Note: the PDK is modified. The flow below ran on IHP SG13G2 with a modified .lib file, in which the cells' delays, pin capacitances and power were randomly rescaled. The results are therefore not those of the original IHP SG13G2. The other PDK files (.lef, .gds, wire RC) are unchanged.

**config.mk**
```make
export PLATFORM = ihp-sg13g2
export DESIGN_NAME = tree_node_lookup_flat
export DESIGN_NICKNAME = d
export VERILOG_FILES = /design/src/rtl/user_tree_pkg.sv /design/src/rtl/tree_node_lookup_if.sv /design/src/rtl/tree_path_stack.sv /design/src/rtl/tree_node_lookup.sv /design/src/flat_wrapper.sv
export SDC_FILE = /design/constraint.sdc
export NUM_CORES = 1
export LEC_CHECK = 0
export ABC_AREA = 1
export BUFFER_PORTS_ARGS = -buffer_cell sg13g2_buf_2
export CORE_MARGIN = 18
export CORE_UTILIZATION = 50
export DETAILED_ROUTE_END_ITERATION = 8
export LIB_FILES = /design/modified/sg13g2_stdcell_typ_1p20V_25C.lib
export PLACE_DENSITY = 0.77
export SLEW_MARGIN = 10
export SYNTH_ARGS = -nofsm -noshare
export SYNTH_HDL_FRONTEND = slang
export SYNTH_SLANG_ARGS = --single-unit
```
**constraint.sdc**
```tcl
create_clock -name clk -period 0.8 [get_ports clk]
set_input_delay 0.04 -clock clk [delete_from_list [all_inputs] [get_ports clk]]
set_output_delay 0.04 -clock clk [all_outputs]
set_load 0.005 [all_outputs]
```
**src/rtl/user_tree_pkg.sv**
```systemverilog
// Message-tree description shared by the decoder chain: identifier paths per message,
// node payloads, and the token/state types used by the tree position tracker.
package user_tree_pkg;

    localparam int NUM_MSG_HIERARCHY = 2;
    localparam int NUM_MSGS          = 2;
    localparam int IDENTIFIER_SIZE   = 5;
    localparam int NODE_W            = 8;
    localparam int DEPTH_W           = $clog2(NUM_MSG_HIERARCHY + 1);

    localparam logic [IDENTIFIER_SIZE-1:0] TREE_ID_EMPTY = '0;

    // Slot [NUM_MSG_HIERARCHY-1] is the outermost identifier; unused slots hold 0.
    typedef logic [NUM_MSG_HIERARCHY-1:0][IDENTIFIER_SIZE-1:0] dependency;
    typedef logic [NODE_W-1:0] node_data;

    typedef enum logic [1:0] {
        OP_ENTER = 2'd0,
        OP_LEAVE = 2'd1,
        OP_CLEAR = 2'd2,
        OP_NOP   = 2'd3
    } tree_op_t;

    typedef enum logic [1:0] {
        ST_IDLE   = 2'd0,
        ST_SEARCH = 2'd1,
        ST_RESP   = 2'd2
    } lookup_state_t;

    // Row 0: PhoneNumber (Person.phone), row 1: Person.
    localparam dependency dependencies [NUM_MSGS] = '{
        dependency'({5'd1, 5'd4}),
        dependency'({5'd1, 5'd0})
    };

    localparam node_data node_ROM [NUM_MSGS] = '{8'd1, 8'd0};

endpackage

```
**src/rtl/tree_node_lookup_if.sv**
```systemverilog
// Token input / lookup result bundle between the tag decoder, the tree tracker
// and the per-message handlers.
interface tree_node_lookup_if #(
    parameter int ID_W = user_tree_pkg::IDENTIFIER_SIZE,
    parameter int DW   = user_tree_pkg::DEPTH_W
);
    import user_tree_pkg::*;

    logic            in_valid;
    logic            in_ready;
    tree_op_t        in_op;
    logic [ID_W-1:0] in_id;
    logic            out_valid;
    logic            out_ready;
    logic            out_hit;
    node_data        out_node;
    logic [DW-1:0]   out_depth;
    logic            err_overflow;
    logic            err_underflow;
    logic            err_bad_id;

    modport master (
        output in_valid, in_op, in_id, out_ready,
        input  in_ready, out_valid, out_hit, out_node, out_depth,
        input  err_overflow, err_underflow, err_bad_id
    );

    modport slave (
        input  in_valid, in_op, in_id, out_ready,
        output in_ready, out_valid, out_hit, out_node, out_depth,
        output err_overflow, err_underflow, err_bad_id
    );

endinterface

```
**src/rtl/tree_path_stack.sv**
```systemverilog
// Identifier path and depth register; the path fills from the outermost slot down,
// so a LEAVE always clears the most recently written slot.
module tree_path_stack
    import user_tree_pkg::*;
#(
    parameter int DEPTH = NUM_MSG_HIERARCHY,
    parameter int ID_W  = IDENTIFIER_SIZE,
    localparam int DW   = $clog2(DEPTH + 1)
) (
    input  logic                       clk,
    input  logic                       rst,
    input  logic                       i_push,
    input  logic                       i_pop,
    input  logic                       i_clear,
    input  logic [ID_W-1:0]            i_id,
    output logic [DEPTH-1:0][ID_W-1:0] o_path,
    output logic [DW-1:0]              o_depth,
    output logic                       o_pushed,
    output logic                       o_overflow,
    output logic                       o_underflow
);

    localparam int SW = (DEPTH > 1) ? $clog2(DEPTH) : 1;

    logic [DEPTH-1:0][ID_W-1:0] r_path;
    logic [DW-1:0]              r_depth;
    logic                       w_full;
    logic                       w_empty;
    logic                       w_popped;
    logic [SW-1:0]              w_push_slot;
    logic [SW-1:0]              w_pop_slot;

    assign w_full      = (r_depth == DW'(DEPTH));
    assign w_empty     = (r_depth == '0);
    assign w_push_slot = SW'(DEPTH - 1 - int'(r_depth));
    assign w_pop_slot  = SW'(DEPTH - int'(r_depth));

    // A zero identifier would be indistinguishable from an empty slot, so it never lands.
    assign o_pushed    = i_push && !w_full && (i_id != ID_W'(TREE_ID_EMPTY));
    assign w_popped    = i_pop && !w_empty;
    assign o_overflow  = i_push && w_full;
    assign o_underflow = i_pop && w_empty;

    always_ff @(posedge clk) begin
        if (rst || i_clear) begin
            r_path  <= '0;
            r_depth <= '0;
        end else if (o_pushed) begin
            r_path[w_push_slot] <= i_id;
            r_depth             <= r_depth + 1'b1;
        end else if (w_popped) begin
            r_path[w_pop_slot] <= '0;
            r_depth            <= r_depth - 1'b1;
        end
    end

    assign o_path  = r_path;
    assign o_depth = r_depth;

endmodule

```
**src/rtl/tree_node_lookup.sv**
```systemverilog
// Tracks the position in the message tree from ENTER/LEAVE/CLEAR tokens and, after
// each successful ENTER, scans the dependency table to report the matching node.
module tree_node_lookup
    import user_tree_pkg::*;
#(
    parameter int DEPTH   = NUM_MSG_HIERARCHY,
    parameter int ENTRIES = NUM_MSGS,
    parameter int ID_W    = IDENTIFIER_SIZE
) (
    input logic               clk,
    input logic               rst,
    tree_node_lookup_if.slave bus
);

    localparam int KW = (ENTRIES > 1) ? $clog2(ENTRIES) : 1;
    localparam int DW = $clog2(DEPTH + 1);

    lookup_state_t              r_state;
    logic [KW-1:0]              r_k;
    logic                       r_out_valid;
    logic                       r_hit;
    node_data                   r_node;
    logic                       r_err_overflow;
    logic                       r_err_underflow;
    logic                       r_err_bad_id;

    logic                       w_accept;
    logic                       w_enter;
    logic                       w_leave;
    logic                       w_clear;
    logic                       w_bad_id;
    logic                       w_pushed;
    logic                       w_overflow;
    logic                       w_underflow;
    logic                       w_match;
    logic                       w_last;
    logic [DEPTH-1:0][ID_W-1:0] w_path;
    logic [DW-1:0]              w_depth;

    assign w_accept = bus.in_valid && (r_state == ST_IDLE);
    assign w_enter  = w_accept && (bus.in_op == OP_ENTER);
    assign w_leave  = w_accept && (bus.in_op == OP_LEAVE);
    assign w_clear  = w_accept && (bus.in_op == OP_CLEAR);
    assign w_bad_id = w_enter && (bus.in_id == ID_W'(TREE_ID_EMPTY));

    tree_path_stack #(
        .DEPTH (DEPTH),
        .ID_W  (ID_W)
    ) u_stack (
        .clk         (clk),
        .rst         (rst),
        .i_push      (w_enter),
        .i_pop       (w_leave),
        .i_clear     (w_clear),
        .i_id        (bus.in_id),
        .o_path      (w_path),
        .o_depth     (w_depth),
        .o_pushed    (w_pushed),
        .o_overflow  (w_overflow),
        .o_underflow (w_underflow)
    );

    // Whole-path compare: empty slots are 0 in both the path and the table rows.
    assign w_match = (w_path == dependencies[r_k]);
    assign w_last  = (r_k == KW'(ENTRIES - 1));

    always_ff @(posedge clk) begin
        if (rst) begin
            r_state         <= ST_IDLE;
            r_k             <= '0;
            r_out_valid     <= 1'b0;
            r_hit           <= 1'b0;
            r_node          <= '0;
            r_err_overflow  <= 1'b0;
            r_err_underflow <= 1'b0;
            r_err_bad_id    <= 1'b0;
        end else begin
            if (w_clear) begin
                r_err_overflow  <= 1'b0;
                r_err_underflow <= 1'b0;
                r_err_bad_id    <= 1'b0;
            end else begin
                if (w_overflow)  r_err_overflow  <= 1'b1;
                if (w_underflow) r_err_underflow <= 1'b1;
                if (w_bad_id)    r_err_bad_id    <= 1'b1;
            end

            case (r_state)
                ST_IDLE: begin
                    if (w_pushed) begin
                        r_state <= ST_SEARCH;
                        r_k     <= '0;
                    end
                end
                ST_SEARCH: begin
                    // Ascending scan: the lowest matching row wins.
                    if (w_match) begin
                        r_state     <= ST_RESP;
                        r_out_valid <= 1'b1;
                        r_hit       <= 1'b1;
                        r_node      <= node_ROM[r_k];
                    end else if (w_last) begin
                        r_state     <= ST_RESP;
                        r_out_valid <= 1'b1;
                        r_hit       <= 1'b0;
                        r_node      <= '0;
                    end else begin
                        r_k <= r_k + 1'b1;
                    end
                end
                ST_RESP: begin
                    if (bus.out_ready) begin
                        r_state     <= ST_IDLE;
                        r_out_valid <= 1'b0;
                    end
                end
                default: r_state <= ST_IDLE;
            endcase
        end
    end

    assign bus.in_ready      = (r_state == ST_IDLE);
    assign bus.out_valid     = r_out_valid;
    assign bus.out_hit       = r_hit;
    assign bus.out_node      = r_node;
    assign bus.out_depth     = w_depth;
    assign bus.err_overflow  = r_err_overflow;
    assign bus.err_underflow = r_err_underflow;
    assign bus.err_bad_id    = r_err_bad_id;

endmodule

```
**src/flat_wrapper.sv**
```systemverilog
// flat-port wrapper written by rule: the top's interface ports become plain ports
module tree_node_lookup_flat import user_tree_pkg::*;
#(
    parameter int DEPTH   = NUM_MSG_HIERARCHY,
    parameter int ENTRIES = NUM_MSGS,
    parameter int ID_W    = IDENTIFIER_SIZE
)
  (clk, rst, bus_in_valid, bus_in_op, bus_in_id, bus_out_ready, bus_in_ready, bus_out_valid, bus_out_hit, bus_out_node, bus_out_depth, bus_err_overflow, bus_err_underflow, bus_err_bad_id);
  tree_node_lookup_if #(.ID_W(ID_W)) bus_i ();
  input logic clk;
  input logic rst;
  input wire logic [$bits(bus_i.in_valid)-1:0] bus_in_valid;
  input wire logic [$bits(bus_i.in_op)-1:0] bus_in_op;
  input wire logic [$bits(bus_i.in_id)-1:0] bus_in_id;
  input wire logic [$bits(bus_i.out_ready)-1:0] bus_out_ready;
  output wire logic [$bits(bus_i.in_ready)-1:0] bus_in_ready;
  output wire logic [$bits(bus_i.out_valid)-1:0] bus_out_valid;
  output wire logic [$bits(bus_i.out_hit)-1:0] bus_out_hit;
  output wire logic [$bits(bus_i.out_node)-1:0] bus_out_node;
  output wire logic [$bits(bus_i.out_depth)-1:0] bus_out_depth;
  output wire logic [$bits(bus_i.err_overflow)-1:0] bus_err_overflow;
  output wire logic [$bits(bus_i.err_underflow)-1:0] bus_err_underflow;
  output wire logic [$bits(bus_i.err_bad_id)-1:0] bus_err_bad_id;
  assign bus_i.in_valid = bus_in_valid;
  assign bus_i.in_op = bus_in_op;
  assign bus_i.in_id = bus_in_id;
  assign bus_i.out_ready = bus_out_ready;
  assign bus_in_ready = bus_i.in_ready;
  assign bus_out_valid = bus_i.out_valid;
  assign bus_out_hit = bus_i.out_hit;
  assign bus_out_node = bus_i.out_node;
  assign bus_out_depth = bus_i.out_depth;
  assign bus_err_overflow = bus_i.err_overflow;
  assign bus_err_underflow = bus_i.err_underflow;
  assign bus_err_bad_id = bus_i.err_bad_id;
  tree_node_lookup #(.DEPTH(DEPTH), .ENTRIES(ENTRIES), .ID_W(ID_W)) u_core (.clk(clk), .rst(rst), .bus(bus_i));
endmodule
```
**ihp-sg13g2_excerpts/config.mk**
```make
# Some lines of ihp-sg13g2/config.mk
# The design's config.mk overrides what is set with ?=.
export DONT_USE_CELLS += \
sg13g2_lgcp_1 \
sg13g2_sighold \
sg13g2_slgcp_1 \
sg13g2_dfrbp_2
export IO_PLACER_V ?= Metal2
export IO_PLACER_H ?= Metal3
export CORE_MARGIN ?= 17.5
export PLACE_DENSITY ?= 0.65
export MIN_ROUTING_LAYER    ?= Metal2
export MAX_ROUTING_LAYER    ?= Metal5
```
**ihp-sg13g2_excerpts/tech.lef**
```lef
# Some lines of ihp-sg13g2/lef/sg13g2_tech.lef
LAYER Metal2
  TYPE ROUTING ;
  DIRECTION VERTICAL ;
  PITCH 0.48 ;
  WIDTH 0.20 ;
END Metal2
LAYER Metal3
  TYPE ROUTING ;
  DIRECTION HORIZONTAL ;
  PITCH 0.42 ;
  WIDTH 0.20 ;
END Metal3
LAYER Metal4
  TYPE ROUTING ;
  DIRECTION VERTICAL ;
  PITCH 0.48 ;
  WIDTH 0.20 ;
END Metal4
LAYER Metal5
  TYPE ROUTING ;
  DIRECTION HORIZONTAL ;
  PITCH 0.42 ;
  WIDTH 0.20 ;
END Metal5
# Some lines of ihp-sg13g2/lef/sg13g2_stdcell.lef
SITE CoreSite
  CLASS CORE ;
  SIZE 0.48 BY 3.78 ;
END CoreSite
```
**ihp-sg13g2_excerpts/setRC.tcl**
```tcl
# Some lines of ihp-sg13g2/setRC.tcl
# kohm/um and pF/um, for estimates until the routed wires are extracted.
set_layer_rc -layer Metal2 -resistance 2.53519E-03 -capacitance 1.69121E-04
set_layer_rc -layer Metal3 -resistance 1.54329E-03 -capacitance 1.82832E-04
set_layer_rc -layer Metal4 -resistance 6.31424E-04 -capacitance 1.66454E-04
set_layer_rc -layer Metal5 -resistance 6.84051E-04 -capacitance 8.57431E-05
set_wire_rc -signal -resistance 2.07259E-03 -capacitance 1.73072E-04
set_wire_rc -clock -resistance 2.48603E-03 -capacitance 1.44812E-04
```
**ihp-sg13g2_excerpts/modified/cells.lib**
```liberty
/* Modified .lib (not the original IHP SG13G2 values) */
/* Excerpt of the modified library that the flow read. It holds, for a selection of cell families,
   the type with the most total area after synthesis (run 1). It also covers part of the worst setup
   path after synthesis (run 1). Some of that path's arcs have their delay table, with only the
   index points near the path's slews and loads. The other tables are samples, cut to their first
   index points. Other cells, attributes and tables are omitted. */
/* /design/modified/sg13g2_stdcell_typ_1p20V_25C.lib (modified) */
library (sg13g2_stdcell_typ_1p20V_25C) {
  delay_model : table_lookup;
  capacitive_load_unit (1,pf);
  leakage_power_unit : "1pW";
  time_unit : "1ns";
  voltage_unit : "1V";
  nom_voltage : 1.2;
  power_lut_template (POWER_7x7ds1) {
    variable_1 : input_transition_time;
    variable_2 : total_output_net_capacitance;
  }
  lu_table_template (TIMING_DELAY_7x7ds1) {
    variable_1 : input_net_transition;
    variable_2 : total_output_net_capacitance;
  }
  power_lut_template (passive_POWER_7x1ds1) {
    variable_1 : input_transition_time;
  }
  cell (sg13g2_a21oi_1) {
    area : 9.072;
    cell_leakage_power : 85.8578;
    pin (Y) {
      direction : "output";
      function : "!((A1*A2)+B1)";
      timing () {
        related_pin : "A1";
        timing_sense : negative_unate;
        timing_type : combinational;
        cell_rise (TIMING_DELAY_7x7ds1) {
          index_1 ("0.0186, 0.0966");
          index_2 ("0.001, 0.0234");
          values ( \
            "0.0426883, 0.16262", \
            "0.0661095, 0.192157" \
          );
        }
      }
    }
    pin (A1) {
      direction : "input";
      capacitance : 0.00355643;
    }
    pin (A2) {
      direction : "input";
      capacitance : 0.0035984;
    }
    pin (B1) {
      direction : "input";
      capacitance : 0.00339638;
    }
  }
  cell (sg13g2_and2_1) {
    area : 9.072;
    cell_leakage_power : 188.526;
    pin (X) {
      direction : "output";
      function : "(A*B)";
      timing () {
        related_pin : "B";
        timing_sense : positive_unate;
        timing_type : combinational;
        cell_fall (TIMING_DELAY_7x7ds1) {
          index_1 ("0.0186, 0.0966");
          index_2 ("0.001, 0.0234");
          values ( \
            "0.0319513, 0.0613418", \
            "0.0506303, 0.0806088" \
          );
        }
      }
    }
    pin (A) {
      direction : "input";
      capacitance : 0.00272054;
    }
    pin (B) {
      direction : "input";
      capacitance : 0.00271365;
    }
  }
  cell (sg13g2_buf_1) {
    area : 7.2576;
    cell_leakage_power : 112.523;
    pin (X) {
      direction : "output";
      function : "A";
    }
    pin (A) {
      direction : "input";
      capacitance : 0.0028066;
    }
  }
  cell (sg13g2_buf_4) {
    area : 14.5152;
    pin (X) {
      direction : "output";
      function : "A";
      timing () {
        related_pin : "A";
        timing_sense : positive_unate;
        timing_type : combinational;
        cell_fall (TIMING_DELAY_7x7ds1) {
          index_1 ("0.0186, 0.0966");
          index_2 ("0.001, 0.0936");
          values ( \
            "0.0455846, 0.0924516", \
            "0.0728869, 0.12049" \
          );
        }
      }
    }
    pin (A) {
      direction : "input";
      capacitance : 0.00459067;
    }
  }
  cell (sg13g2_dfrbpq_1) {
    area : 48.9888;
    cell_leakage_power : 331.835;
    pin (Q) {
      direction : "output";
      function : "IQ";
      timing () {
        related_pin : "CLK";
        timing_sense : non_unate;
        timing_type : rising_edge;
        cell_fall (TIMING_DELAY_7x7ds1) {
          index_1 ("0.0186, 0.0966");
          index_2 ("0.001, 0.0234, 0.039");
          values ( \
            "0.0833139, 0.112924, 0.131615", \
            "0.103623, 0.133301, 0.152066" \
          );
        }
      }
    }
    pin (CLK) {
      direction : "input";
      capacitance : 0.00321283;
      internal_power () {
        rise_power (passive_POWER_7x1ds1) {
          index_1 ("0.0186, 0.0966");
          values ( \
            "0.0113782, 0.0109803" \
          );
        }
      }
    }
    pin (D) {
      direction : "input";
      capacitance : 0.00164676;
    }
    pin (RESET_B) {
      direction : "input";
      capacitance : 0.00590053;
    }
    ff (IQ,IQN) {
      clear : "RESET_B'";
      clocked_on : "CLK";
      next_state : "D";
    }
  }
  cell (sg13g2_inv_1) {
    area : 5.4432;
    cell_leakage_power : 79.384;
    pin (Y) {
      direction : "output";
      function : "!(A)";
    }
    pin (A) {
      direction : "input";
      capacitance : 0.00306817;
    }
  }
  cell (sg13g2_inv_2) {
    area : 7.2576;
    pin (Y) {
      direction : "output";
      function : "!(A)";
      timing () {
        related_pin : "A";
        timing_sense : negative_unate;
        timing_type : combinational;
        cell_fall (TIMING_DELAY_7x7ds1) {
          index_1 ("0.174, 0.3294");
          index_2 ("0.001, 0.0468");
          values ( \
            "0.0365179, 0.128512", \
            "0.0458429, 0.171595" \
          );
        }
      }
    }
    pin (A) {
      direction : "input";
      capacitance : 0.00607212;
    }
  }
  cell (sg13g2_nand2_1) {
    area : 7.2576;
    cell_leakage_power : 95.0574;
    pin (Y) {
      direction : "output";
      function : "!(A*B)";
      internal_power () {
        related_pin : "B";
        rise_power (POWER_7x7ds1) {
          index_1 ("0.0186, 0.0966");
          index_2 ("0.001, 0.0234");
          values ( \
            "0.00168797, 0.00181564", \
            "0.00155596, 0.00169785" \
          );
        }
      }
    }
    pin (A) {
      direction : "input";
      capacitance : 0.00253962;
    }
    pin (B) {
      direction : "input";
      capacitance : 0.00262075;
    }
  }
  cell (sg13g2_nand3_1) {
    area : 9.072;
    pin (Y) {
      direction : "output";
      function : "!(A*B*C)";
      timing () {
        related_pin : "A";
        timing_sense : negative_unate;
        timing_type : combinational;
        cell_fall (TIMING_DELAY_7x7ds1) {
          index_1 ("0.0186, 0.0966");
          index_2 ("0.001, 0.0234");
          values ( \
            "0.0303114, 0.124368", \
            "0.0479002, 0.149786" \
          );
        }
      }
    }
    pin (A) {
      direction : "input";
      capacitance : 0.0025342;
    }
    pin (B) {
      direction : "input";
      capacitance : 0.00264835;
    }
    pin (C) {
      direction : "input";
      capacitance : 0.00262167;
    }
  }
  cell (sg13g2_nor2_1) {
    area : 7.2576;
    cell_leakage_power : 114.434;
    pin (Y) {
      direction : "output";
      function : "!(A+B)";
      internal_power () {
        related_pin : "B";
        rise_power (POWER_7x7ds1) {
          index_1 ("0.0186, 0.0966, 0.174");
          index_2 ("0.001, 0.0234, 0.039");
          values ( \
            "0.00330643, 0.00392486, 0.00392857", \
            "0.00318295, 0.00354993, 0.00360251", \
            "0.00341104, 0.00351719, 0.00354537" \
          );
        }
      }
    }
    pin (A) {
      direction : "input";
      capacitance : 0.00273661;
    }
    pin (B) {
      direction : "input";
      capacitance : 0.00262715;
    }
  }
  cell (sg13g2_nor2_2) {
    area : 10.8864;
    pin (Y) {
      direction : "output";
      function : "!(A+B)";
      timing () {
        related_pin : "A";
        timing_sense : negative_unate;
        timing_type : combinational;
        cell_rise (TIMING_DELAY_7x7ds1) {
          index_1 ("0.0186, 0.0966");
          index_2 ("0.001, 0.0234, 0.039");
          values ( \
            "0.0287581, 0.0775282, 0.110639", \
            "0.0457915, 0.0999355, 0.133627" \
          );
        }
      }
    }
    pin (A) {
      direction : "input";
      capacitance : 0.00522299;
    }
    pin (B) {
      direction : "input";
      capacitance : 0.00504389;
    }
  }
  cell (sg13g2_o21ai_1) {
    area : 9.072;
    cell_leakage_power : 89.9144;
    pin (Y) {
      direction : "output";
      function : "!((A1+A2)*B1)";
      timing () {
        related_pin : "A2";
        timing_sense : negative_unate;
        timing_type : combinational;
        cell_rise (TIMING_DELAY_7x7ds1) {
          index_1 ("0.0186, 0.0966");
          index_2 ("0.001, 0.0234");
          values ( \
            "0.0567293, 0.209873", \
            "0.0852605, 0.244432" \
          );
        }
      }
    }
    pin (A1) {
      direction : "input";
      capacitance : 0.00377614;
    }
    pin (A2) {
      direction : "input";
      capacitance : 0.00374147;
    }
    pin (B1) {
      direction : "input";
      capacitance : 0.00359479;
    }
  }
  cell (sg13g2_tiehi) {
    area : 7.2576;
    cell_leakage_power : 37.1623;
    pin (L_HI) {
      direction : "output";
      function : "1";
    }
  }
}
```
(results with the modified .lib)
Word level (Yosys, flattened, before mapping)
Index checks and enable logic that the tools add are counted.
- register bits: 28
- bits in latches: 0
- RAM bits: 0
- ROM bits: 0
- input port bits: 11
- output and inout bits: 16
- logic and storage cells: 95
- memories: 0
- add/sub/neg operators: 5
- multipliers: 0
- divide/modulo/power cells: 0
- order comparisons: 5
- equal/unequal tests: 10
- shift operators: 0
- muxes and demuxes: 32
- bitwise operators: 3
- reduce and logical (&&, ||, !) cells: 29
- operators with widths (kind ; count):
    two-way mux 10 bit ; 4
    two-way mux 8 bit ; 4
    logical AND 1 bit ; 12
    two-way mux 2 bit ; 6
    AND 10 bit ; 1
    bitwise mux 10 bit ; 1
    demux 5 bit (select 1 bit) ; 2
    == test 10 bit ; 1
    two-way mux 5 bit ; 2
    NOT 10 bit ; 1
    two-way mux 1 bit ; 9
    AND reduction 3 bit ; 3
    nonzero test 2 bit ; 4
    == test 2 bit (second input constant) ; 3
    logical NOT 2 bit ; 3
    case mux 2 bit (3 select lines) ; 1
    logical NOT 5 bit ; 1
    nonzero test 5 bit ; 1
    == test 2 x 1 -> 1 bit (second input constant) ; 2
    < comparator 1 x 2 -> 1 bit (second input constant) ; 2
    inequality test 2 bit (second input constant) ; 2
    case mux 1 bit (2 select lines) ; 2
    two-way mux 3 bit ; 1
    inequality test 3 x 1 -> 1 bit (second input constant) ; 1
    other kinds (12) ; 15

Longest topological paths before layout
Gate-level depths: netlist (run 1).
- word-level depth: 9
- depth in mapped cells: 11
- mapped depth without buffers: 10

Cells and area by module
A second synthesis (run 1) with hierarchy kept.
- cell total of the unflattened synthesis: 180
- area total of the unflattened synthesis: 2362.3 sq um
- by module, submodules not included (module ; instances ; cells an instance ; area each (sq um) ; sequential area each (sq um)):
    tree_path_stack ; 1 ; 112 ; 1415.2 ; 587.9
    tree_node_lookup ; 1 ; 68 ; 947.1 ; 440.9

Least setup slack after synthesis (run 1)
No wires, ideal clock.
- path kind: flip-flop to flip-flop
- start: register u_core.r_state[1]
- end: register u_core.u_stack.r_path (netlist bit u_core.u_stack.o_path[0])
- library setup time: 61 ps
- arrival: 576 ps
- data required time: 739 ps
- slack: 162 ps
- cell stages (with the launch flop): 7
- path buffers: 1
- clock period less this slack: 638 ps
- cell sequence: dfrbpq_1 -> nor2_2 -> nand3_1 -> o21ai_1 -> inv_2 -> buf_4 -> and2_1
- longest elaborated chain between the ends: 6
- elaborated cells between the ends (all ways): 11
- those cells by class: 1 x mux; 10 x reduce/logical
- RTL lines (element ; line ; text):
    start: declaration ; tree_node_lookup.sv:18 ; lookup_state_t r_state;
    start signal: assignment ; tree_node_lookup.sv:69 ; r_state <= ST_IDLE;
    start signal: assignment ; tree_node_lookup.sv:91 ; r_state <= ST_SEARCH;
    start signal: assignment ; tree_node_lookup.sv:98 ; r_state <= ST_RESP;
    logical NOT 2 bit * ; - ;
    named net bus_in_ready ; flat_wrapper.sv:16 ; output wire logic [$bits(bus_i.in_ready)-1:0] bus_in_ready;
    logical AND 1 bit * ; tree_node_lookup.sv:40 ; assign w_accept = bus.in_valid && (r_state == ST_IDLE);
    logical AND 1 bit ; tree_node_lookup.sv:41 ; assign w_enter = w_accept && (bus.in_op == OP_ENTER);
    logical AND 1 bit (2 in series) ; tree_path_stack.sv:39 ; assign o_pushed = i_push && !w_full && (i_id != ID_W'(TREE_ID_EMPTY));
    two-way mux 10 bit / nonzero test 2 bit (equally long branches) ; - ;
    end signal: indexed assignment ; tree_path_stack.sv:49 ; r_path[w_push_slot] <= i_id;
    end: declaration ; tree_path_stack.sv:25 ; logic [DEPTH-1:0][ID_W-1:0] r_path;
The timed path passes the listed nets; every way through them passes the cells marked *.
A chain may end at the register's enable or synchronous reset.

Worst setup path in the final report (run 1)
- start: register u_core.r_state[0]
- end: register u_core.u_stack.r_path (netlist bit u_core.u_stack.o_path[8])
- longest elaborated chain between the ends: 6
- elaborated cells between the ends (all ways): 11
- those cells by class: 1 x mux; 10 x reduce/logical
- RTL lines (element ; line):
    logical NOT 2 bit * ; tree_node_lookup.sv:40
    logical AND 1 bit * ; tree_node_lookup.sv:40
    logical AND 1 bit ; tree_node_lookup.sv:41
    logical AND 1 bit (2 in series) ; tree_path_stack.sv:39
    two-way mux 10 bit / nonzero test 2 bit (equally long branches) ; -
Every way passes the cells marked *; elsewhere a longest branch is shown, timed or not.

The excerpt's cells in the synthesized netlist (run 1)
- cells by type (cell ; count ; area of all instances (sq um)):
    dfrbpq_1 ; 21 ; 1028.8
    nand2_1 ; 65 ; 471.7
    nand3_1 ; 17 ; 154.2
    nor2_1 ; 17 ; 123.4
    and2_1 ; 10 ; 90.7
    inv_1 ; 13 ; 70.8
    buf_1 ; 8 ; 58.1
    a21oi_1 ; 6 ; 54.4
    buf_4 ; 3 ; 43.5
    nor2_2 ; 2 ; 21.8
    o21ai_1 ; 1 ; 9.1
    inv_2 ; 1 ; 7.3
    tiehi ; 1 ; 7.3
    other types (8) ; 19 ; 190.5
    total ; 184 ; 2331.5

Worst setup path after synthesis (run 1), arc by arc
No wires, ideal clock.
- path kind: flip-flop to flip-flop
- clock arrival at the launching flip-flop: 0.0000 ns
- arc by arc (cell ; timing arc ; edges ; input transition (ns) ; fanout ; output load (pF) ; cell delay (ns) ; output arrival (ns)):
    dfrbpq_1 ; CLK -> Q ; rise -> fall ; 0.0000 ; 4 ; 0.0131 ; 0.0945 ; 0.0945
    nor2_2 ; A -> Y ; fall -> rise ; 0.0266 ; 4 ; 0.0127 ; 0.0562 ; 0.1507
    nand3_1 ; A -> Y ; rise -> fall ; 0.0511 ; 2 ; 0.0084 ; 0.0700 ; 0.2207
    o21ai_1 ; A2 -> Y ; fall -> rise ; 0.0670 ; 5 ; 0.0193 ; 0.2026 ; 0.4233
    inv_2 ; A -> Y ; rise -> fall ; 0.2174 ; 2 ; 0.0070 ; 0.0525 ; 0.4758
    buf_4 ; A -> X ; fall -> fall ; 0.0394 ; 10 ; 0.0266 ; 0.0659 ; 0.5416
    and2_1 ; B -> X ; fall -> fall ; 0.0260 ; 1 ; 0.0017 ; 0.0346 ; 0.5762
- arrival: 0.5762 ns
- data required time: 0.7385 ns
- slack: 0.1624 ns

(results with the modified .lib)
==> results of run 1 <==
final timing paths:
path	startpoint	end	slack, ns
hold / removal	bus_out_ready	u_core.r_state[1]	0.09
setup / recovery	u_core.r_state[0]	u_core.u_stack.o_path[8]	0.05
setup reg to reg	u_core.r_state[0]	u_core.u_stack.o_path[8]	0.05
hold reg to reg	u_core.bus.err_bad_id	u_core.bus.err_bad_id	0.19
report_power, final:
part	internal [mW]	total [mW]	switching (mW)
logic	0.0821	0.189	0.107
registers	1.48	1.49	0.00872
clock network	0.261	0.526	0.266
area by class of cell:
class / count / area, um^2 / area share (%)
Sequential cell: 21 / 1031 / 36.76
Tie cell: 28 / 203.2 / 7.249
Timing Repair Buffer: 35 / 306.6 / 10.94
Clock buffer: 8 / 72.58 / 2.589
Multi-Input combinational cell: 136 / 1112 / 39.68
Inverter: 14 / 78.02 / 2.783
sequential cells by signal (all words and copies together), names as in the netlist:
name and cells:
u_core.u_stack.o_path 10, u_core.r_state 2, u_core.u_stack.o_depth 2, u_core.bus.err_bad_id 1
u_core.bus.err_overflow 1, u_core.bus.err_underflow 1, u_core.bus.out_hit 1, u_core.bus.out_node 1
u_core.bus.out_valid 1, u_core.r_k 1
what timing repair did:
action / CTS / global route
hold buffers: 1 / 0
resized for setup: 0 / 5
setup buffers: 0 / 7
endpoints found under the setup margin: 0 / 10
hold endpoints to repair: 5 / 0
worst max-delay path: stages, from the launching register on:
cell      delay (ns)
dfrbpq_1        0.11
nor2_2          0.06
nand3_1         0.09
nor2_2          0.08
buf_1           0.07
nand2_2         0.04
buf_1           0.09
nand2_1         0.03
nand2_1         0.03
nand2_1         0.03
nand2_1         0.03
and2_1          0.04
routing by layer:
metal / share of wire (%) / up-vias / global-route usage (%)
Metal1: - / 672 / -
Metal2: 53 / 528 / 15.80
Metal3: 39 / 54 / 8.512
Metal4: 7.5 / 0 / 0.4950
Metal5: 0 / - / 0
cells in the final DEF, fill, tap and decap left out, types with 5 or more instances in the layout:
master     n
tiehi     21
nor2_1    17
and2_1    10
nor2b_1    5
nand2_1   65
tielo      7
buf_2     28
nand3_1   17
inv_1     13
buf_1     13
a21oi_1    6
dfrbpq_1  20
logic make-up (layout without fill, tap and decap cells):
group / count (synthesis) / after routing / share of synthesized area, %
and+or+nand+nor: 129 / 129 / 44.82
AOI/OAI and AO/OA: 7 / 7 / 2.724
DFF: 21 / 21 / 44.12
buffers and inverters: 25 / 57 / 7.704
other: 2 / 28 / 0.6226
==> impl_summary.log, run 1 <==
INFO  metric run_status = completed
INFO  metric dp_hpwl = 3.389 mm
INFO  metric yosysSeqAreaShare = 44.12%
INFO  metric min-delay-path-class = in -> reg
INFO  metric post-route-min-period = 0.7501 ns
INFO  metric cts-htree-levels = 2
INFO  metric timing.setup.tns = 0 ns
INFO  metric placedCellCount = about 230
INFO  metric routed_wire_length_per_instance = 17.99 um
INFO  metric synth_cells = 184
INFO  metric slew_headroom = ~94%
INFO  metric detailedRoute.firstIterationViolations = 115
INFO  metric final_core_area_utilization = 64.46%
INFO  metric synth_top_cells_by_area = dfrbpq_1 (44%), nand2_1 (20%), nand3_1 (6.6%), nor2_1 (5.3%), and2_1 (3.9%)
INFO  metric grt_overflow = 0
INFO  metric num_io_pins = 27
INFO  metric crit_path_required_time = around 0.90 ns
INFO  metric ctsLongestPathBuffers = 2
INFO  metric post-synth-top-area-cell = dfrbpq_1
INFO  metric min_period_over_period = 93.76%
INFO  metric fp.dieH = 104.3 um
INFO  metric core_area = between 4000 and 5000 um^2
INFO  metric report.power.total = about 2.2 mW
INFO  metric finalNonFillerCells = 242
INFO  metric critPathArrivalTime = 0.85 ns
INFO  metric final_net_count = around 250
INFO  metric cell_area_after_technology_mapping = 2332 um^2
INFO  metric synth-main-ff-cell = dfrbpq_1
INFO  metric count_of_antenna_diodes_in_the_layout = 0
INFO  metric skew = 0.006603 ns
INFO  metric worst_hold_path.num_cells = 4
INFO  metric route.final.wire_length = 4.353 mm
INFO  metric hold_slack_final = 0.08886 ns
INFO  metric routed-via-count = 1254
INFO  metric filler_cell_count = about 240
INFO  metric grt_use_total = around 5.9%
INFO  metric clk_transition_reported_paths = 0.06 ns
INFO  metric largest_net_degree_at_the_start_of_global_routing = 8
INFO  metric synthDominantCellAreaShare = between 40% and 50%
INFO  metric drc_errors = 0
INFO  metric die_area = around 11000 um^2
INFO  metric critical_path.startpoint_type = flip-flop
INFO  metric worst_slew_pin_slew = 0.1500 ns
INFO  metric metal2Wirelength = ~2.3 mm
INFO  metric ys_top_cells_by_count = nand2_1 (65), dfrbpq_1 (21), nand3_1 (17), nor2_1 (17), inv_1 (13)
INFO  metric numCtsBuffers = 5
INFO  metric routed_via_density = 5.182
INFO  metric crit_path_end_kind = flip-flop
INFO  metric drt_first_pass_iters = 4
INFO  metric synth_seq_cells = 21
INFO  metric start_to_end_type_of_the_worst_setup_path = reg -> reg
INFO  metric place_congestion = 0.5056
INFO  metric place_area = 2649 um^2
INFO  metric count_of_input_and_output_buffers = 19
INFO  metric placement_rows = 17
INFO  metric synthesis.area_per_instance = 12.67 um^2
INFO  metric stdcell_area = approximately 2800 um^2
INFO  metric worst_skew_pair.late_latency = 0.15 ns
INFO  metric detailroute.wirelength.metal4 = 326 um
INFO  metric grt_pass1_vias = 1230
INFO  metric root_buffer = buf_2
INFO  metric die_width = between 100 and 150 um
INFO  metric final_antenna_violating_net_count = 0
INFO  metric finalSetupViolations = 0
INFO  metric power.density = 785.4 nW/um^2
INFO  metric timing.fmax = 1.333 GHz
INFO  metric start_util = 53.61%
INFO  metric grt_pass1_wl = 7.048 mm
INFO  metric drive_above_1_share = 15.70%
INFO  metric crit_path_max_fanout = 5
INFO  metric top_count_cell_post_synth = nand2_1
INFO  metric final.setup.worst_slack = 0.04988 ns
INFO  metric number_of_max_slew_violations_in_the_final_report = 0
INFO  metric clock-sinks = 21
INFO  metric cts_tree = built
INFO  metric timing.final.hold_violations = 0
INFO  metric fanout_violations = 0
INFO  metric maxCapViolations = 0
INFO  metric cellLeakagePower = 79.17 nW
INFO  metric metal3_length = 1.703 mm
INFO  metric synth.yosys.warnings = 1
INFO  metric grt_antenna_before_repair = 0
INFO  metric vdd_drop_max = just over 6 mV
INFO  metric worst_r2r_path_depth = 11
INFO  metric floorplan.tapcells = 0
INFO  metric synth.distinct_cells = 21
INFO  metric place_ws = 0.02639 ns
INFO  metric layout_overhead_on_the_synthesized_area = 20.23%
No activity file was read; power rests on OpenSTA's default activity.
==> run 2, diff against run 1 <==
--- a/config.mk
+++ b/config.mk
@@ -12,6 +12,7 @@
 export DETAILED_ROUTE_END_ITERATION = 8
 export LIB_FILES = /design/modified/sg13g2_stdcell_typ_1p20V_25C.lib
 export PLACE_DENSITY = 0.77
+export RECOVER_POWER = 50
 export SLEW_MARGIN = 10
 export SYNTH_ARGS = -nofsm -noshare
 export SYNTH_HDL_FRONTEND = slang
(results with the modified .lib)
==> run 2 against run 1 <==
Effect of this change: combinational power about the same; non-clock buffer count unchanged; power hardly changed; via count increased by 0.32%; sequential share of layout area up 0.19 points; count of clock-buffer cells in the layout stayed put; sequential power barely moved; routed wire length fell by 0.14%; clock skew grew 0.0017 ns; worst hold slack about the same; global-route usage is the same; fmax is 0.34% higher; largest power group unchanged.
==> impl_summary.log, run 2 (synthesis gave the netlist of run 1 again) <==
INFO  metric run_status = completed
INFO  metric critPathArrivalTime = 0.85 ns (about the same)
INFO  metric grt_antenna_before_repair = 0 (unchanged)
INFO  metric route.final.wire_length = 4.347 mm (-0.14%)
INFO  metric fanout_violations = 0 (unchanged)
INFO  metric power.density = 789.2 nW/um^2 (+0.49%)
INFO  metric drive_above_1_share = 12.40% (-3.3 points)
INFO  metric largest_register_ffs = 10 (unchanged)
INFO  metric timing.fmax = 1.338 GHz (+0.34%)
INFO  metric dp_hpwl = 3.389 mm (unchanged)
INFO  metric layout_overhead_on_the_synthesized_area = 19.61%
INFO  metric mostFrequentLayoutCell = nand2_1
INFO  metric drc_errors = 0 (unchanged)
INFO  metric cellInternalPower = 1.818 mW (-0.14%)
INFO  metric core_area = 4349 um^2 (unchanged)
INFO  metric vdd_drop_max = 7.305 mV (+20%)
INFO  metric cts-htree-levels = 2 (unchanged)
INFO  metric grt_pass1_vias = 1230 (unchanged)
INFO  metric die_width = 104.3 um (unchanged)
INFO  metric report.power.total = 2.201 mW (about the same)
INFO  metric clock-sinks = 21 (unchanged)
INFO  metric final_net_count = 252 (unchanged)
INFO  metric min-delay-path-class = in -> reg
INFO  metric detailedRoute.firstIterationViolations = 93 (-19%)
INFO  metric hold_path.startpoint = bus_out_ready
INFO  metric place_congestion = 0.5056 (unchanged)
INFO  metric drt_first_pass_iters = 4 (unchanged)
INFO  metric cts_tree = built
INFO  metric crit_path_required_time = 0.90 ns (about the same)
INFO  metric crit_path_max_fanout = 5 (unchanged)
INFO  metric layout.cells.most_common_list = nand2_1 (65), buf_1 (21), tiehi (21), buf_2 (20), dfrbpq_1 (20)
INFO  metric flop_to_flop_setup_slack = 0.05 ns (about the same)
INFO  metric routed-via-count = 1258 (+0.32%)
INFO  metric num_io_pins = 27 (unchanged)
INFO  metric grt_pass1_wl = 7.048 mm (unchanged)
INFO  metric grt_use_total = 5.944% (unchanged)
INFO  metric largest_net_degree_at_the_start_of_global_routing = 8 (unchanged)
INFO  metric fp.dieH = 104.3 um (unchanged)
INFO  metric place_area = 2649 um^2 (unchanged)
INFO  metric die_area = 10880 um^2 (unchanged)
INFO  metric ctsLongestPathBuffers = 2 (unchanged)
INFO  metric root_buffer = buf_2
INFO  metric worst_skew_pair.late_latency = 0.15 ns (about the same)
INFO  metric critical_path.startpoint_type = flip-flop
INFO  metric r2r_end = u_core.u_stack.o_path[8]
INFO  metric count_of_input_and_output_buffers = 19 (unchanged)
INFO  metric p_sw_share = 17.39% (+0.089 points)
INFO  metric sw_power = 0.3828 mW (+0.48%)
INFO  metric worst_slew_pin_slew = 0.1501 ns (+0.00003171 ns)
INFO  metric start_to_end_type_of_the_worst_setup_path = reg -> reg
INFO  metric worst_hold_path.num_cells = 4 (unchanged)
INFO  metric floorplan.tapcells = 0 (unchanged)
INFO  metric crit_path_end_kind = flip-flop
INFO  metric grt_overflow = 0 (unchanged)
INFO  metric clk_transition_reported_paths = 0.06 ns (about the same)
INFO  metric rr_startpoint = u_core.r_state[0]
INFO  metric slew_headroom = 94.01% (about the same)
INFO  metric hold_slack_final = 0.08864 ns (-0.0002155 ns)
INFO  metric routed_wire_length_per_instance = 17.96 um (-0.14%)
INFO  metric post-route-min-period = 0.7476 ns (-0.002526 ns)
INFO  metric holdPathEnd = u_core.r_state[1]
INFO  metric routed_via_density = 5.198 (+0.32%)
INFO  metric finalSetupViolations = 0 (unchanged)
INFO  metric worst_r2r_path_depth = 11 (unchanged)
INFO  metric count_of_antenna_diodes_in_the_layout = 0 (unchanged)
INFO  metric skew = 0.008333 ns (+0.001730 ns)
INFO  metric maxCapViolations = 0 (unchanged)
INFO  metric stdcell_area = 2789 um^2 (-0.52%)
INFO  metric start_util = 53.61% (unchanged)
INFO  metric number_of_max_slew_violations_in_the_final_report = 0 (unchanged)
INFO  metric min_period_over_period = 93.45% (-0.32 points)
INFO  metric placement_rows = 17 (unchanged)
INFO  metric power.share.clock = 24.0% (about the same)
INFO  metric timing.final.hold_violations = 0 (unchanged)
INFO  metric numCtsBuffers = 5 (unchanged)
INFO  metric seqPwrFrac = 67.5% (about the same)
INFO  metric cellLeakagePower = 79.21 nW (about the same)
INFO  metric timing.setup.tns = 0 ns (unchanged)
INFO  metric pwr-share-comb = 8.4% (-0.2 points)
INFO  metric final_antenna_violating_net_count = 0 (unchanged)
-- run 2: timing repair --
| item | CTS | global route |
|---|---|---|
| hold buffers | 1 | 0 |
| setup endpoints to repair | 0 | 10 |
| resized for setup | 0 | 5 |
| hold endpoints to repair | 5 | 0 |
| setup buffers | 0 | 7 |
-- run 2: layout make-up --
cell class                 instances  area, um^2
timing repair buffer              35       292.1
clock buffer                       8       72.58
fill                             243        1560
tie                               28       203.2
inverter                          14       78.02
sequential                        21        1031
multi-input combinational        136        1112
-- run 2: worst max-delay path by stage --
| stage | to | cells after the start | start | slack [ns] |
|---|---|---|---|---|
| floorplan | u_core.u_stack.o_path[0] | 6 | u_core.r_state[1] | 0.16 |
| global route | u_core.u_stack.o_path[4] | 9 | u_core.r_state[1] | -0.004 |
| CTS | u_core.u_stack.o_path[1] | 9 | u_core.r_state[1] | 0.02 |
| global placement | u_core.u_stack.o_path[0] | 9 | u_core.r_state[1] | 0.09 |
| finish | u_core.u_stack.o_path[8] | 11 | u_core.r_state[0] | 0.05 |
| detailed placement | u_core.u_stack.o_path[8] | 9 | u_core.r_state[1] | 0.03 |
-- run 2: routing by layer --
metal | global-route usage [%] | share of wire (%) | up-vias | wire (um)
Metal1 | - | - | 671 | -
Metal2 | 15.80 | 53 | 533 | 2283
Metal3 | 8.512 | 40 | 54 | 1722
Metal4 | 0.4950 | 7.8 | 0 | 341
Metal5 | 0 | 0 | - | 0
-- run 2: critical path: stages, from the launching register on --
cell      delay [ns]
dfrbpq_1        0.11
nor2_2          0.06
nand3_1         0.09
nor2_2          0.08
buf_1           0.07
nand2_2         0.04
buf_1           0.09
nand2_1         0.03
nand2_1         0.03
nand2_1         0.03
nand2_1         0.03
and2_1          0.04
-- run 2: stage by stage --
step | cells | utilization [%] | setup WS (ns)
2_1_floorplan | 210 | - | 0.1623
3_3_place_gp | 226 | 60.91 | 0.09347
3_5_place_dp | 226 | 60.91 | 0.02639
4_1_cts | 235 | 62.95 | 0.01611
5_1_grt | 242 | 64.12 | -0.004200
6_report | 242 | 64.12 | 0.05241
-- run 2: power by group through the flow --
stage                     Sequential, mW  Combinational (mW)  Clock (mW)
after floorplan                     1.51               0.117           0
after global placement              1.51               0.159           0
after detailed placement            1.51               0.164           0
after CTS                           1.49               0.169       0.541
after global routing                1.48               0.208       0.595
final                               1.49               0.186       0.529
==> run 3, diff against run 2 <==
--- a/config.mk
+++ b/config.mk
@@ -6,13 +6,14 @@
 export NUM_CORES = 1
 export LEC_CHECK = 0
 export ABC_AREA = 1
-export BUFFER_PORTS_ARGS = -buffer_cell sg13g2_buf_2
+export BUFFER_PORTS_ARGS = -buffer_cell sg13g2_buf_4
 export CORE_MARGIN = 18
 export CORE_UTILIZATION = 50
 export DETAILED_ROUTE_END_ITERATION = 8
 export LIB_FILES = /design/modified/sg13g2_stdcell_typ_1p20V_25C.lib
 export PLACE_DENSITY = 0.77
 export RECOVER_POWER = 50
+export REMOVE_ABC_BUFFERS = 1
 export SLEW_MARGIN = 10
 export SYNTH_ARGS = -nofsm -noshare
 export SYNTH_HDL_FRONTEND = slang
(results with the modified .lib)
==> run 3 against run 2 <==
Effect of this change: die area stayed put; fmax is 0.76% lower; global-route usage is 0.16 points higher.
==> impl_summary.log, run 3 (synthesis gave the netlist of run 1 again) <==
INFO  metric setup.worst_path.start = u_core.r_state[1]
INFO  metric min-delay-path-class = in -> reg
INFO  metric final_net_count = 249 (-1.2%)
INFO  metric worst_hold_path.num_cells = 4 (unchanged)
INFO  metric crit_path_max_fanout = 6 (+1)
INFO  metric detailedRoute.firstIterationViolations = 138 (+48%)
INFO  metric route.final.wire_length = 4.372 mm (+0.58%)
INFO  metric clk_transition_reported_paths = 0.06 ns (about the same)
INFO  metric worst_slew_pin_slew = 0.1658 ns (+0.01576 ns)
INFO  metric number_of_max_slew_violations_in_the_final_report = 0 (unchanged)
INFO  metric drive_above_1_share = 11.72% (-0.68 points)
INFO  metric cellLeakagePower = 78.99 nW (-0.28%)
INFO  metric grt_use_total = 6.108% (+0.16 points)
INFO  metric drc_errors = 0 (unchanged)
INFO  metric r2r_end = u_core.u_stack.o_path[7]
INFO  metric largest_net_degree_at_the_start_of_global_routing = 8 (unchanged)
INFO  metric root_buffer = buf_2
INFO  metric floorplan.tapcells = 0 (unchanged)
INFO  metric finalNonFillerCells = 239 (-1.2%)
INFO  metric grt_pass1_vias = 1169 (-5.0%)
INFO  metric timing.fmax = 1.327 GHz (-0.76%)
INFO  metric crit_path_required_time = 0.90 ns (about the same)
INFO  metric vdd_drop_max = 5.148 mV (-30%)
INFO  metric core_area = 4349 um^2 (unchanged)
INFO  metric fanout_violations = 0 (unchanged)
INFO  metric skew = 0.007001 ns (-0.001332 ns)
INFO  metric start_util = 53.61% (unchanged)
INFO  metric die_area = 10880 um^2 (unchanged)
INFO  metric grt_overflow = 0 (unchanged)
INFO  metric placement_rows = 17 (unchanged)
INFO  metric die_width = 104.3 um (unchanged)
INFO  metric flop_to_flop_setup_slack = 0.05 ns (about the same)
INFO  metric dp_hpwl = 3.548 mm (+4.7%)
INFO  metric routed-via-count = 1217 (-3.3%)
INFO  metric routed_wire_length_per_instance = 18.29 um (+1.8%)
INFO  metric place_ws = 0.04116 ns (+0.01477 ns)
INFO  metric hold_path.startpoint = bus_out_ready
INFO  metric count_of_antenna_diodes_in_the_layout = 0 (unchanged)
INFO  metric count_of_input_and_output_buffers = 19 (unchanged)
INFO  metric ctsLongestPathBuffers = 2 (unchanged)
INFO  metric rr_startpoint = u_core.r_state[1]
INFO  metric final.setup.worst_slack = 0.04666 ns (-0.005750 ns)
INFO  metric mostFrequentLayoutCell = nand2_1
INFO  metric min_period_over_period = 94.17% (+0.72 points)
INFO  metric worst_r2r_path_depth = 9 (-2)
INFO  metric placedCellCount = 226 (unchanged)
INFO  metric layout.cells.most_common_list = nand2_1 (65), dfrbpq_1 (21), tiehi (21), nor2_1 (17), nand3_1 (17)
INFO  metric start_to_end_type_of_the_worst_setup_path = reg -> reg
INFO  metric routed_via_density = 5.092 (-2.0%)
INFO  metric num_io_pins = 27 (unchanged)
INFO  metric filler_cell_count = 227 (-6.6%)
INFO  metric critPathArrivalTime = 0.85 ns (about the same)
INFO  metric place_congestion = 0.4709 (-6.9%)
INFO  metric cts_tree = built
INFO  metric timing.final.hold_violations = 0 (unchanged)
INFO  metric worst_setup_path_endpoint = u_core.u_stack.o_path[7]
INFO  metric largest_register_ffs = 10 (unchanged)
INFO  metric clock-sinks = 21 (unchanged)
INFO  metric numCtsBuffers = 5 (unchanged)
INFO  metric crit_path_end_kind = flip-flop
INFO  metric cts-htree-levels = 2 (unchanged)
INFO  metric run_status = completed
INFO  metric power.density = 768.4 nW/um^2 (-2.6%)
INFO  metric grt_antenna_before_repair = 0 (unchanged)
INFO  metric grt_pass1_wl = 7.272 mm (+3.2%)
INFO  metric maxCapViolations = 0 (unchanged)
INFO  metric final_antenna_violating_net_count = 0 (unchanged)
INFO  metric slew_headroom = 93.39% (-0.63 points)
INFO  metric critical_path.startpoint_type = flip-flop
INFO  metric post-route-min-period = 0.7533 ns (+0.005750 ns)
INFO  metric fp.dieH = 104.3 um (unchanged)
INFO  metric worst_skew_pair.late_latency = 0.15 ns (about the same)
INFO  metric drt_first_pass_iters = 4 (unchanged)
INFO  metric finalSetupViolations = 0 (unchanged)
INFO  metric layout_overhead_on_the_synthesized_area = 23.27%
run 3: stage by stage:
stage	instance area, um^2	total power, mW	utilization [%]	setup TNS [ns]	hold slack [ns]
4_1_cts	2841	2.214	65.33	0	0.06250
6_report	2874	2.208	66.08	0	0.08685
2_1_floorplan	2419	1.603	-	0	0.07379
3_5_place_dp	2752	1.695	63.29	0	0.1443
3_3_place_gp	2752	1.690	63.29	0	0.1425
5_1_grt	2874	2.294	66.08	-0.02300	0.09297
run 3: what timing repair did:
item / CTS / global route
setup buffers: 0 / 4
setup endpoints to repair: 0 / 10
hold buffers: 1 / 0
endpoints found under the hold margin: 5 / 0
gates resized for setup: 0 / 2
run 3: worst max-delay path, cell delays in order, from the launching register on:
cell	delay (ns)
dfrbpq_1	0.11
nor2_2	0.06
nand3_1	0.09
nor2_2	0.09
nand3_1	0.09
buf_2	0.09
buf_1	0.06
nand3_1	0.02
nand2_1	0.04
and2_1	0.03
run 3: report_power, final:
part           switching, mW  internal, mW
clock                  0.262         0.261
combinational          0.105        0.0953
sequential           0.00792          1.48
total                  0.375          1.83
run 3: cell type report:
| cell class | instances | area, um^2 | share of cell area, % |
|---|---|---|---|
| multi-input combinational | 136 | 1109 | 38.57 |
| sequential | 21 | 1029 | 35.80 |
| timing repair buffer | 32 | 382.8 | 13.32 |
| tie | 28 | 203.2 | 7.071 |
| inverter | 14 | 78.02 | 2.715 |
| clock buffer | 8 | 72.58 | 2.525 |
run 3: routing by layer:
layer   GRT usage [%]  wire [um]
Metal2          17.60       2480
Metal3          7.942       1612
Metal4         0.2250        274
Metal5              0          4
run 3: worst min path at each step:
stage               slack [ns]                       end
finish                    0.09         u_core.r_state[1]
global route              0.09  u_core.bus.err_underflow
CTS                       0.06   u_core.bus.err_overflow
detailed placement        0.14      u_core.bus.out_valid
global placement          0.14      u_core.bus.out_valid
floorplan                 0.07      u_core.bus.out_valid
